==> src/rtl/matrix_kbd_pkg.sv <==
// Types and helpers shared by the matrix_kbd scanner and its keypad emulator.
// No logic of its own: key code field extraction and the emulator state encoding.
package matrix_kbd_pkg;

   localparam int KBD_ROWS = 4;
   localparam int KBD_COLS = 4;

   typedef logic [3:0] key_code_t;

   typedef enum logic [2:0] {
      EMU_IDLE,
      EMU_PRESS_BNC,
      EMU_HOLD,
      EMU_REL_BNC,
      EMU_GAP
   } kbd_emu_state_e;

   function automatic logic [1:0] key_row(input key_code_t code);
      return code[3:2];
   endfunction

   function automatic logic [1:0] key_col(input key_code_t code);
      return code[1:0];
   endfunction

endpackage

==> src/rtl/kbd_emu_timer.sv <==
// Loadable down-counter for emulator phases; load has priority, counting stops at zero.
// Load value visible the cycle after load; zero flag is combinational from the count.
module kbd_emu_timer #(
   parameter int W = 8
) (
   input  logic         clk_i,
   input  logic         rst_i,
   input  logic         load,
   input  logic [W-1:0] load_val,
   input  logic         en,
   output logic         zero
);

   logic [W-1:0] cnt;

   always_ff @(posedge clk_i or posedge rst_i) begin
      if (rst_i) begin
         cnt <= '0;
      end else if (load) begin
         cnt <= load_val;
      end else if (en && !zero) begin
         cnt <= cnt - 1'b1;
      end
   end

   assign zero = (cnt == '0);

endmodule

==> src/rtl/matrix_kbd_emu.sv <==
// Passive 4x4 keypad model: accepts one key request, then closes its contact with press/release bounce.
// Row->column path is combinational; key_ready_o stays low until the inter-key gap has elapsed.
module matrix_kbd_emu
   import matrix_kbd_pkg::*;
#(
   parameter int ROWS           = KBD_ROWS,
   parameter int COLS           = KBD_COLS,
   parameter int HOLD_CYCLES    = 1000,
   parameter int GAP_CYCLES     = 500,
   parameter int BOUNCE_PERIOD  = 16,
   parameter int BOUNCE_TOGGLES = 4
) (
   input  logic            clk_i,
   input  logic            rst_i,
   input  logic            key_valid_i,
   input  logic [3:0]      key_code_i,
   output logic            key_ready_o,
   input  logic            abort_i,
   input  logic [ROWS-1:0] row_i,
   output logic [COLS-1:0] column_o,
   output logic            pressed_o,
   output logic            busy_o
);

   localparam int HG_MAX    = (HOLD_CYCLES > GAP_CYCLES) ? HOLD_CYCLES : GAP_CYCLES;
   localparam int MAX_PHASE = (HG_MAX > BOUNCE_PERIOD) ? HG_MAX : BOUNCE_PERIOD;
   localparam int TW        = (MAX_PHASE > 1) ? $clog2(MAX_PHASE) : 1;
   localparam int BW        = (BOUNCE_TOGGLES > 1) ? $clog2(BOUNCE_TOGGLES) : 1;
   localparam bit NO_BNC    = (BOUNCE_TOGGLES == 0);

   localparam logic [TW-1:0] HOLD_LD = TW'(HOLD_CYCLES - 1);
   localparam logic [TW-1:0] GAP_LD  = TW'(GAP_CYCLES - 1);
   localparam logic [TW-1:0] BNC_LD  = TW'(BOUNCE_PERIOD - 1);
   localparam logic [BW-1:0] TOG_LD  = NO_BNC ? '0 : BW'(BOUNCE_TOGGLES - 1);

   kbd_emu_state_e state, state_n;
   key_code_t      code_q;
   logic [BW-1:0]  tog_cnt;
   logic           tog_load, tog_dec, tog_zero;
   logic           tmr_load, tmr_zero, go_rel, contact;
   logic [TW-1:0]  tmr_val;

   kbd_emu_timer #(.W(TW)) u_timer (
      .clk_i    (clk_i),
      .rst_i    (rst_i),
      .load     (tmr_load),
      .load_val (tmr_val),
      .en       (busy_o),
      .zero     (tmr_zero)
   );

   always_ff @(posedge clk_i or posedge rst_i) begin
      if (rst_i) begin
         state   <= EMU_IDLE;
         code_q  <= '0;
         tog_cnt <= '0;
      end else begin
         state <= state_n;
         if (state == EMU_IDLE && key_valid_i) begin
            code_q <= key_code_i;
         end
         if (tog_load) begin
            tog_cnt <= TOG_LD;
         end else if (tog_dec) begin
            tog_cnt <= tog_cnt - 1'b1;
         end
      end
   end

   assign tog_zero = (tog_cnt == '0);

   always_comb begin
      state_n  = state;
      tmr_load = 1'b0;
      tmr_val  = '0;
      tog_load = 1'b0;
      tog_dec  = 1'b0;
      go_rel   = 1'b0;
      unique case (state)
         EMU_IDLE: begin
            // A handshake takes priority over abort_i, which is simply not looked at here.
            if (key_valid_i) begin
               tmr_load = 1'b1;
               if (NO_BNC) begin
                  state_n = EMU_HOLD;
                  tmr_val = HOLD_LD;
               end else begin
                  state_n  = EMU_PRESS_BNC;
                  tmr_val  = BNC_LD;
                  tog_load = 1'b1;
               end
            end
         end
         EMU_PRESS_BNC: begin
            if (abort_i) begin
               go_rel = 1'b1;
            end else if (tmr_zero) begin
               tmr_load = 1'b1;
               if (tog_zero) begin
                  state_n = EMU_HOLD;
                  tmr_val = HOLD_LD;
               end else begin
                  tog_dec = 1'b1;
                  tmr_val = BNC_LD;
               end
            end
         end
         EMU_HOLD: begin
            go_rel = abort_i | tmr_zero;
         end
         EMU_REL_BNC: begin
            if (tmr_zero) begin
               tmr_load = 1'b1;
               if (tog_zero) begin
                  state_n = EMU_GAP;
                  tmr_val = GAP_LD;
               end else begin
                  tog_dec = 1'b1;
                  tmr_val = BNC_LD;
               end
            end
         end
         EMU_GAP: begin
            if (tmr_zero) begin
               state_n = EMU_IDLE;
            end
         end
         default: state_n = EMU_IDLE;
      endcase
      if (go_rel) begin
         tmr_load = 1'b1;
         if (NO_BNC) begin
            state_n = EMU_GAP;
            tmr_val = GAP_LD;
         end else begin
            state_n  = EMU_REL_BNC;
            tmr_val  = BNC_LD;
            tog_load = 1'b1;
         end
      end
   end

   // Toggle count starts odd (BOUNCE_TOGGLES is even), so its LSB gives 1,0,1,0 on press.
   always_comb begin
      contact = 1'b0;
      case (state)
         EMU_PRESS_BNC: contact = tog_cnt[0];
         EMU_HOLD:      contact = 1'b1;
         EMU_REL_BNC:   contact = ~tog_cnt[0];
         default:       contact = 1'b0;
      endcase
   end

   always_comb begin
      column_o                  = '0;
      column_o[key_col(code_q)] = contact & row_i[key_row(code_q)];
   end

   assign key_ready_o = (state == EMU_IDLE);
   assign busy_o      = (state != EMU_IDLE);
   assign pressed_o   = (state == EMU_HOLD);

endmodule

==> config.mk <==
export PLATFORM = asap7
export DESIGN_NAME = matrix_kbd_emu
export DESIGN_NICKNAME = d
export VERILOG_FILES = /design/src/rtl/matrix_kbd_pkg.sv /design/src/rtl/kbd_emu_timer.sv /design/src/rtl/matrix_kbd_emu.sv
export SDC_FILE = /design/constraint.sdc
export NUM_CORES = 1
export LEC_CHECK = 0
export ABC_AREA = 0
export BUFFER_PORTS_ARGS = -buffer_cell BUFx4_ASAP7_75t_R
export CORE_MARGIN = 1.2
export CORE_UTILIZATION = 30
export CORNER = TC
export DETAILED_ROUTE_END_ITERATION = 12
export SLEW_MARGIN = 0
export SYNTH_ARGS = -nofsm -noshare
export SYNTH_HDL_FRONTEND = slang
export SYNTH_SLANG_ARGS = --single-unit
==> constraint.sdc <==
# times in ps, capacitances in fF
create_clock -name clk_i -period 320 [get_ports clk_i]
set_clock_uncertainty 10 [all_clocks]
set_input_delay 16 -clock clk_i [delete_from_list [all_inputs] [get_ports clk_i]]
set_output_delay 16 -clock clk_i [all_outputs]
set_load 10 [all_outputs]
Word-level counts from Yosys, hierarchy flattened. Index checks and enable logic that the tools add are counted.

Flip-flop bits (word level): 19. Bits of input ports: 12. Output and inout bits: 7. Logic and storage cells: 75.

Add/sub/neg operators: 2. $lt $le $gt $ge: 3. Eq/ne operators: 12. Multiplexer cells: 39. Bitwise operators: 4. Reduce and logical (&&, ||, !) cells: 11.

Operators by type and width (count): $mux W10 (6); $pmux W10 S3 (1); $mux W3 (8); $mux W9 (2); $ne A3 B3 Y1 const B (6); $pmux W3 S5 (1); $mux W1 (12); $logic_not A10 Y1 (1); $sub A10 B1 Y10 const B (1); $reduce_and A8 Y1 (1); $eq A3 B2 Y1 const B (2); $lt A2 B3 Y1 const B (2); $pmux W1 S3 (2); $and A4 B4 Y4 (1); $mux W2 (2); $mux W4 (1); $pmux W1 S2 (2); $reduce_bool A2 Y1 (2); $eq A3 B1 Y1 const B (1); $eq A3 B3 Y1 const B (1); $logic_and A1 B1 Y1 (3); $logic_not A3 Y1 (1); $ne A3 B2 Y1 const B (1); $reduce_bool A3 Y1 (1); 10 further kinds (10).

Logic depth before layout (Yosys ltp). Gate-level depths: netlist of run 1.

Word-level depth: 7. Mapped depth: 7. Mapped depth without buffers: 5.

By module. Synthesis of run 1 repeated with hierarchy kept, for this count alone.

Cell total of the unflattened synthesis: 153. Area, all modules: 20.674 µm².

Modules (own cells, without submodules): kbd_emu_timer (instances 1, cells an instance 71, area an instance 10.760 µm², seq. area each 3.791 µm²); matrix_kbd_emu (instances 1, cells an instance 82, area an instance 9.914 µm², seq. area each 3.412 µm²).

Least setup slack after synthesis of run 1. OpenSTA, ideal clock, no wires.

Path kind: register -> output. Start: reg state[1]. End: out column_o[0]. Arrival time: 262.5 ps. Data required time: 294.0 ps. Setup slack: 31.5 ps. Cell stages (with the launch flop): 7. Path buffers: 1. Cell sequence: DFFASRHQNx1 > BUFx3 > INVx1 > XNOR2x2 > OR4x1 > INVx1 > AND3x1.

Word-level cells in the longest chain between the ends: 4. Elaborated cells on any way between the ends: 6. Classes of those cells: eq/ne (3); mux (1); bitwise (2).

Ends and longest elaborated chain: from (decl) (line matrix_kbd_emu.sv:36) `kbd_emu_state_e state, state_n;`; from (signal assigned) (line matrix_kbd_emu.sv:58) `state <= state_n;`; $eq A3 B2 Y1 or $eq A3 B1 Y1 (tied branches) (line matrix_kbd_emu.sv:146) `case (state)`; $pmux W1 S3 (*) (line matrix_kbd_emu.sv:146); $and A1 B1 Y1 (*) (line matrix_kbd_emu.sv:156) `column_o[key_col(code_q)] = contact & row_i[key_row(code_q)];`; $and A4 B4 Y4 (no line) (*); to (decl) (line matrix_kbd_emu.sv:20) `output logic [COLS-1:0] column_o,`.

Every way passes the cells marked *; elsewhere a longest branch is shown, timed or not.

Final worst setup path of run 1.
Start: reg code_q[3]. End: out column_o[1].

Word-level cells in the longest chain between the ends: 4.

Ends and longest elaborated chain: from (decl) (line matrix_kbd_emu.sv:37) `key_code_t code_q;`; from (signal assigned) (line matrix_kbd_emu.sv:60) `code_q <= key_code_i;`; $bmux W1 S2 (line matrix_kbd_emu.sv:156); $mux W1 (not written as such) (line matrix_kbd_emu.sv:156); $and A1 B1 Y1 (line matrix_kbd_emu.sv:156); $and A4 B4 Y4 (no line).

Every way passes these cells. The select of a mux whose other input is x is not followed.

==> results of run 1 <==
## path summary, 6_finish.rpt
check,start,endpoint,slack (ps)
min reg2reg,u_timer.cnt[2],u_timer.cnt[2],51
min in group clk_i,abort_i,u_timer.cnt[9],3
max reg2reg,u_timer.cnt[5],u_timer.cnt[2],39
max in group asynchronous,rst_i,state[1],268
min,rst_i,u_timer.cnt[7],2
max,code_q[3],column_o[1],7
## power breakdown
| part | leakage, nW | total (mW) | internal, mW | switching, mW |
|---|---|---|---|---|
| logic | 17.4 | 0.132 | 0.0693 | 0.0631 |
| registers | 3.35 | 0.114 | 0.0924 | 0.0215 |
| clock network | 0.273 | 0.0353 | 0.0128 | 0.0225 |
## metal layers
layer | global-route usage, % | share of wire (%)
M2 | 10.6 | 42
M3 | 8.76 | 49
M4 | 1.86 | 6.3
M5 | 1.06 | 1.8
M6 | 0 | 0
M7 | 0 | 0
## repair_timing
item                       in CTS  in global routing
setup buffers                   3                  0
hold buffers                    9                  0
setup endpoints to repair       4                  4
resized for setup               2                  6
pin swaps                       0                  1
hold endpoints to repair        5                  0
## critical path, delay by kind of cell (launching register included)
family / cells / cell delay, ps
AO/OA/AOI/OAI: 1 / 35
buffers and inverters: 2 / 39
flip-flops: 1 / 80
AND/OR/NAND/NOR: 3 / 84
## sequential cells by signal, summed over array words and instances, names as in the netlist
register,cells
tog_cnt,2
state,3
u_timer.cnt,10
code_q,4
## through the flow
stage,util [%],power (mW),worst slack (ps)
6_report,40.1,0.282,7.25
5_1_grt,40.1,0.294,-5.77
4_1_cts,39.9,0.282,1.91
3_5_place_dp,37.9,0.242,32.8
3_3_place_gp,37.9,0.242,33.8
2_1_floorplan,-,0.221,31.5
## layout by cell type, fill, tap and decap left out, drive strengths merged
master and count:
AOI21 4, OR5 1, AND4 5, AOI211 2, AND3 8, OR2 1, NAND3 3, XNOR2 4
TIEHI 19, AO32 2, AO221 1, DFFASRHQN 19, OA211 6, OA21 9, OAI21 2, BUF 41
AOI22 1, INV 20, AO21 9, OAI22 2, OR4 4, NAND2 16, NOR2 5, AND5 1
OR3 6, AND2 9
## cells by family after synthesis
group,after synthesis,synth area share [%]
DFF,19,36.6
xor gates and xnor gates,4,3.41
AOI/OAI and AO/OA,38,21.8
other,1,0.222
buffers and inverters,27,8.07
and+or+nand+nor,59,29.9
## final cells by class
| cell class | count | share of cell area (%) |
|---|---|---|
| tap | 58 | 6.69 |
| multi-input combinational | 101 | 42.9 |
| timing repair buffer | 37 | 14.0 |
| inverter | 20 | 3.46 |
| tie | 19 | 3.29 |
| clock buffer | 4 | 1.15 |
| sequential | 19 | 28.5 |
==> metrics.csv, run 1 <==
stage;metric;value;unit
logic_synthesis;count of cell types in the netlist;34;
logic_synthesis;largest area contributor in the synthesized netlist;DFFASRHQNx1_ASAP7_75t_R;
logic_synthesis;number of standard cells after synthesis;148;
timing;maximum clock frequency;3200;MHz
job;MaxCap Viol Count;0;
floorplanning;starting utilization of the core area;31.2;%
setup_path;CP Data Arrival Time;287;ps
routing;routed wl M4;24;um
grt;first-pass GRT wire length;661;um
routing;detailed-routed wire length on M3;189;um
timing;final slew viol count;0;
floorplanning;number of ports placed on the die boundary;19;
setup_path;stage delay of the slowest cell on the critical path;80;ps
setup_path;cells along the critical path;NAND2x1 -> OA211x2 -> OR4x1 -> INVx1 -> AND3x1 -> BUFx6f;
floorplanning;die area;110;um^2
clocking;maximum clock insertion buffer count;2;
timing;unrepaired setup endpoints after global routing;yes;
place;area of placed instances;23.9;um^2
floorplanning;chip width;10.5;um
routing;post-detailed-route count of antenna-violating nets;0;
setup_path;kind of capture point of the worst setup path;primary output;
floorplanning;standard cell core area;63.0;um^2
setup_path;highest-delay cell along the critical path;DFFASRHQNx1_ASAP7_75t_R;
place;Post-DP HPWL;294;um
timing;final hold violation count;0;
routing;length of routed wiring on M2;162;um
setup_path;Crit Path Class;reg -> out;
cells_and_area;Multi-input gate area;10.8;um^2
timing;final period utilization;97.7;%
place;Placed Instances;242;
grt;vias in the first global route;1410;
logic_synthesis;ranking of synthesized cells by area;DFFASRHQNx1_ASAP7_75t_R 37%, NAND2x1_ASAP7_75t_R 6.7%, OA21x2_ASAP7_75t_R 4.7%;
timing;final total negative setup slack;0;ps
clocking;clock tree root driver cell;BUFx2_ASAP7_75t_R;
hold_path;Min-Delay Path Class;in -> async;
cells_and_area;final cell area excluding filler cells;25.3;um^2
outcome;run status;finished, final reports clean;
timing;Setup violations, final;0;
grt;Overflow after GRT;0;
cells_and_area;Finished Layout Cells;258;
cells_and_area;Final #Nets;213;
grt;overall routing resource usage;4.57;%
clocking;H-tree lvl count;1;
routing;Pre-antenna DRT Iters;4;
timing;transition at the pin with the smallest max-transition slack;167;ps
setup_path;data required time of the worst path;294;ps
routing;vias;1488;
logic_synthesis;total standard cell area after synthesis;19.7;um^2
logic_synthesis;register bit total from synthesis;19;
cells_and_area;area grow syn2layout;28.4;%
routing;total detailed-routing wirelength;384;um
place;global placement routability congestion;0.538;
logic_synthesis;Commonest cells post-synth;20 x INVx1_ASAP7_75t_R, 19 x DFFASRHQNx1_ASAP7_75t_R, 15 x NAND2x1_ASAP7_75t_R;
cells_and_area;Layout fillers;348;
logic_synthesis;mean area per synthesized cell;0.133;um^2
routing;number of remaining DRC errors;0;
clocking;Num CTS Buffers;3;
timing;Slew HR;47.8;%
setup_path;Worst Path Max Fanout;5;
clocking;Clock Pin Slew Worst Setup and Hold Paths;34;ps
logic_synthesis;Post-synth top flop;DFFASRHQNx1_ASAP7_75t_R;
cells_and_area;Diodes inserted;0;
pwr;static leakage;21.1;nW
floorplanning;number of rows created at floorplan;29;
logic_synthesis;Async SR Flop Fraction;100;%
setup_path;number of cells on the worst reg-to-reg path;5;
timing;Worst Hold Margin;2.01;ps
clocking;TritonCTS clock tree;done;
floorplanning;vertical die dimension;10.5;um
timing;post-layout min period;313;ps
grt;maximum number of pins on one net before global-route repair;20;
place;Port Buffer Count;18;
cells_and_area;area taken by flip-flops and latches;7.20;um^2
pwr;PD cells;11100;nW/um^2
clocking;Clk Latency, worst-skew pair;47;ps
routing;drt wl/cell;1.49;um
routing;number of DRC violations after detailed-routing iteration 0;20;
logic_synthesis;most instantiated library cell after synthesis;INVx1_ASAP7_75t_R;
pwr;maximum ir drop on the vdd rail;0.00164;V
logic_synthesis;count of yosys warnings during synthesis;1;
logic_synthesis;sequential-to-total area share from yosys stat;36.6;%
clocking;total clock sinks;19;
cells_and_area;proportion of layout cells with a drive suffix above 1;38.5;%
routing;per-cell via count in the routed design;5.77;
setup_path;element type at the critical path start;flop;
logic_synthesis;top-area cell type share of the netlist area;36.6;%
(Power assumes the default switching activity.)
==> run 2: changes to the inputs <==
--- a/config.mk
+++ b/config.mk
@@ -16,2 +16,3 @@
 export SYNTH_HDL_FRONTEND = slang
 export SYNTH_SLANG_ARGS = --single-unit
+export TNS_END_PERCENT = 100
==> constraint.sdc (replaced) <==
# times in ps, capacitances in fF
create_clock -name clk_i -period 315 [get_ports clk_i]
set_clock_uncertainty 10 [all_clocks]
set_input_delay 15.75 -clock clk_i [delete_from_list [all_inputs] [get_ports clk_i]]
set_output_delay 15.75 -clock clk_i [all_outputs]
set_load 5 [all_outputs]
==> run 2 against run 1 <==
Sequential cell count stayed put. Combinational power hardly changed. Power is 1.1% higher. Highest routed layer unchanged. Largest power group unchanged. Utilization is 0.093 points higher. Critical path type unchanged. Count of clock-buffer cells in the layout stayed put.
==> metrics.csv, run 2 (synthesized netlist as in run 1, its figures left out) <==
stage;metric;value;unit;change
outcome;run status;finished, final reports clean;;unchanged
clocking;TritonCTS clock tree;done;;unchanged
place;Post-DP HPWL;297;um;was 294 um
routing;total detailed-routing wirelength;403;um;was 384 um
clocking;Num CTS Buffers;3;;unchanged
cells_and_area;proportion of layout cells with a drive suffix above 1;38.8;%;was 38.5%
floorplanning;die area;110;um^2;unchanged
cells_and_area;final cell utilization of the core;40.2;%;was 40.1%
grt;overall routing resource usage;4.57;%;about the same
setup_path;Crit Path Class;reg -> out;;unchanged
grt;maximum number of pins on one net before global-route repair;20;;unchanged
pwr;static leakage;21.1;nW;about the same
floorplanning;number of rows created at floorplan;29;;unchanged
setup_path;data required time of the worst path;289;ps;was 294 ps
timing;final hold violation count;0;;unchanged
timing;maximum clock frequency;3200;MHz;
floorplanning;vertical die dimension;10.5;um;unchanged
pwr;PD cells;11200;nW/um^2;was 11100 nW/um^2
floorplanning;standard cell core area;63.0;um^2;unchanged
cells_and_area;area grow syn2layout;28.7;%;was 28.4%
clocking;H-tree lvl count;1;;unchanged
clocking;clock tree root driver cell;BUFx2_ASAP7_75t_R;;unchanged
setup_path;element type at the critical path start;flop;;unchanged
setup_path;kind of capture point of the worst setup path;primary output;;unchanged
cells_and_area;final cell area excluding filler cells;25.3;um^2;about the same
floorplanning;starting utilization of the core area;31.2;%;unchanged
grt;Overflow after GRT;0;;unchanged
timing;final period utilization;99.1;%;
setup_path;CP Data Arrival Time;286;ps;was 287 ps
timing;transition at the pin with the smallest max-transition slack;168;ps;was 167 ps
timing;Worst Hold Margin;2.30;ps;was 2.01 ps
routing;post-detailed-route count of antenna-violating nets;0;;unchanged
floorplanning;chip width;10.5;um;unchanged
pwr;maximum ir drop on the vdd rail;0.00236;V;was 0.00164 V
cells_and_area;Finished Layout Cells;259;;was 258
cells_and_area;registers with the most flip-flops;u_timer.cnt (10), code_q (4), state (3);;unchanged
routing;Pre-antenna DRT Iters;3;;was 4
setup_path;highest-delay cell along the critical path;DFFASRHQNx1_ASAP7_75t_R;;unchanged
cells_and_area;max reg flops;10;;unchanged
grt;vias in the first global route;1400;;was 1410
cells_and_area;most frequent cells in the layout;20 x INVx1_ASAP7_75t_R, 19 x DFFASRHQNx1_ASAP7_75t_R, 19 x TIEHIx1_ASAP7_75t_R;;unchanged
timing;post-layout min period;312;ps;
hold_path;Min-Delay Path Class;in -> async;;unchanged
cells_and_area;area taken by flip-flops and latches;7.20;um^2;unchanged
place;global placement routability congestion;0.543;;was 0.538
place;Placed Instances;242;;unchanged
timing;unrepaired setup endpoints after global routing;yes;;unchanged
routing;number of DRC violations after detailed-routing iteration 0;11;;was 20
floorplanning;number of ports placed on the die boundary;19;;unchanged
cells_and_area;Layout fillers;324;;was 348
grt;first-pass GRT wire length;657;um;was 661 um
cells_and_area;leading cell type in the layout, fill and taps excluded;INVx1_ASAP7_75t_R;;unchanged
clocking;maximum clock insertion buffer count;2;;unchanged
setup_path;stage delay of the slowest cell on the critical path;75;ps;was 80 ps
setup_path;cells along the critical path;NOR2x1 -> XNOR2x2 -> OR4x1 -> INVx1 -> AND3x1 -> BUFx6f;;was NAND2x1 -> OA211x2 -> OR4x1 -> INVx1 -> AND3x1 -> BUFx6f
routing;number of remaining DRC errors;0;;unchanged
clocking;total clock sinks;19;;unchanged
pwr;total design power;285;uW;was 282 uW
place;area of placed instances;23.9;um^2;unchanged
routing;per-cell via count in the routed design;5.85;;was 5.77
timing;Setup violations, final;0;;unchanged
cells_and_area;Diodes inserted;0;;unchanged
cells_and_area;Multi-input gate area;10.8;um^2;unchanged
routing;vias;1516;;was 1488
cells_and_area;Final #Nets;214;;was 213
place;Port Buffer Count;18;;unchanged
setup_path;beginning of the worst register-to-register path;u_timer.cnt[5];;unchanged
timing;Slew HR;47.4;%;was 47.8%
clocking;Clk Latency, worst-skew pair;47;ps;about the same
routing;drt wl/cell;1.56;um;was 1.49 um
clocking;Clock Pin Slew Worst Setup and Hold Paths;35;ps;was 34 ps
setup_path;Worst Path Max Fanout;2;;was 5
job;MaxCap Viol Count;0;;unchanged
timing;final slew viol count;0;;unchanged
setup_path;end of the worst register-to-register path;u_timer.cnt[2];;unchanged
setup_path;Worst R2R Setup Slack;33;ps;was 39 ps
setup_path;number of cells on the worst reg-to-reg path;5;;unchanged
cells_and_area;register name with the most flops;u_timer.cnt;;unchanged
==> run 2: cell types whose count changed in the layout (fill, tap and decap cells not counted) <==
cell,change
BUFx3_ASAP7_75t_R,+1
BUFx4f_ASAP7_75t_R,+1
BUFx6f_ASAP7_75t_R,-1
==> run 2: layer usage <==
metal  wire, um  GRT usage (%)  share of wire (%)  vias up
M1            -              -                  -      596
M2          164           10.7                 41      840
M3          199           8.79                 49       72
M4           31           1.94                7.7        8
M5            7          0.872                1.7        0
M6            0              0                  0        0
M7            0              0                  0        -
==> run 2: through the flow <==
stage	setup TNS, ps	setup slack [ps]
final	0	2.76
after detailed placement	0	31.0
after global routing	-12.1	-6.58
after floorplan	0	34.9
after global placement	0	32.7
after CTS	0	0.103
==> run 2: how the worst max path moves through the flow <==
stage	to	from
after detailed placement	u_timer.cnt[2]	u_timer.cnt[5]
final	column_o[0]	tog_cnt[0]
after global placement	column_o[1]	state[0]
after global routing	column_o[0]	code_q[3]
after floorplan	u_timer.cnt[2]	u_timer.cnt[4]
after CTS	column_o[1]	tog_cnt[0]
==> run 2: layout make-up <==
type	count	share of cell area [%]
Timing Repair Buffer	38	14.2
Multi-Input combinational cell	101	42.8
Tap cell	58	6.67
Tie cell	19	3.28
Inverter	20	3.45
Clock buffer	4	1.15
Sequential cell	19	28.4
==> run 2: timing repair <==
item | CTS | global route
pin swaps | 0 | 2
endpoints found under the hold margin | 5 | 0
gates resized for setup | 0 | 7
setup buffers | 4 | 0
setup endpoints to repair | 4 | 4
hold buffers | 9 | 0
==> run 2: report_power, final <==
part,total (mW),internal (mW),switching [mW]
clock network,0.0361,0.0130,0.0231
registers,0.116,0.0939,0.0220
logic,0.133,0.0704,0.0622
==> run 2: critical path: cells and delay by family, from the launching register on <==
family	cells	cell delay, ps
and+or+nand+nor	3	89
buffers and inverters	2	36
DFF	1	75
xor gates and xnor gates	1	37
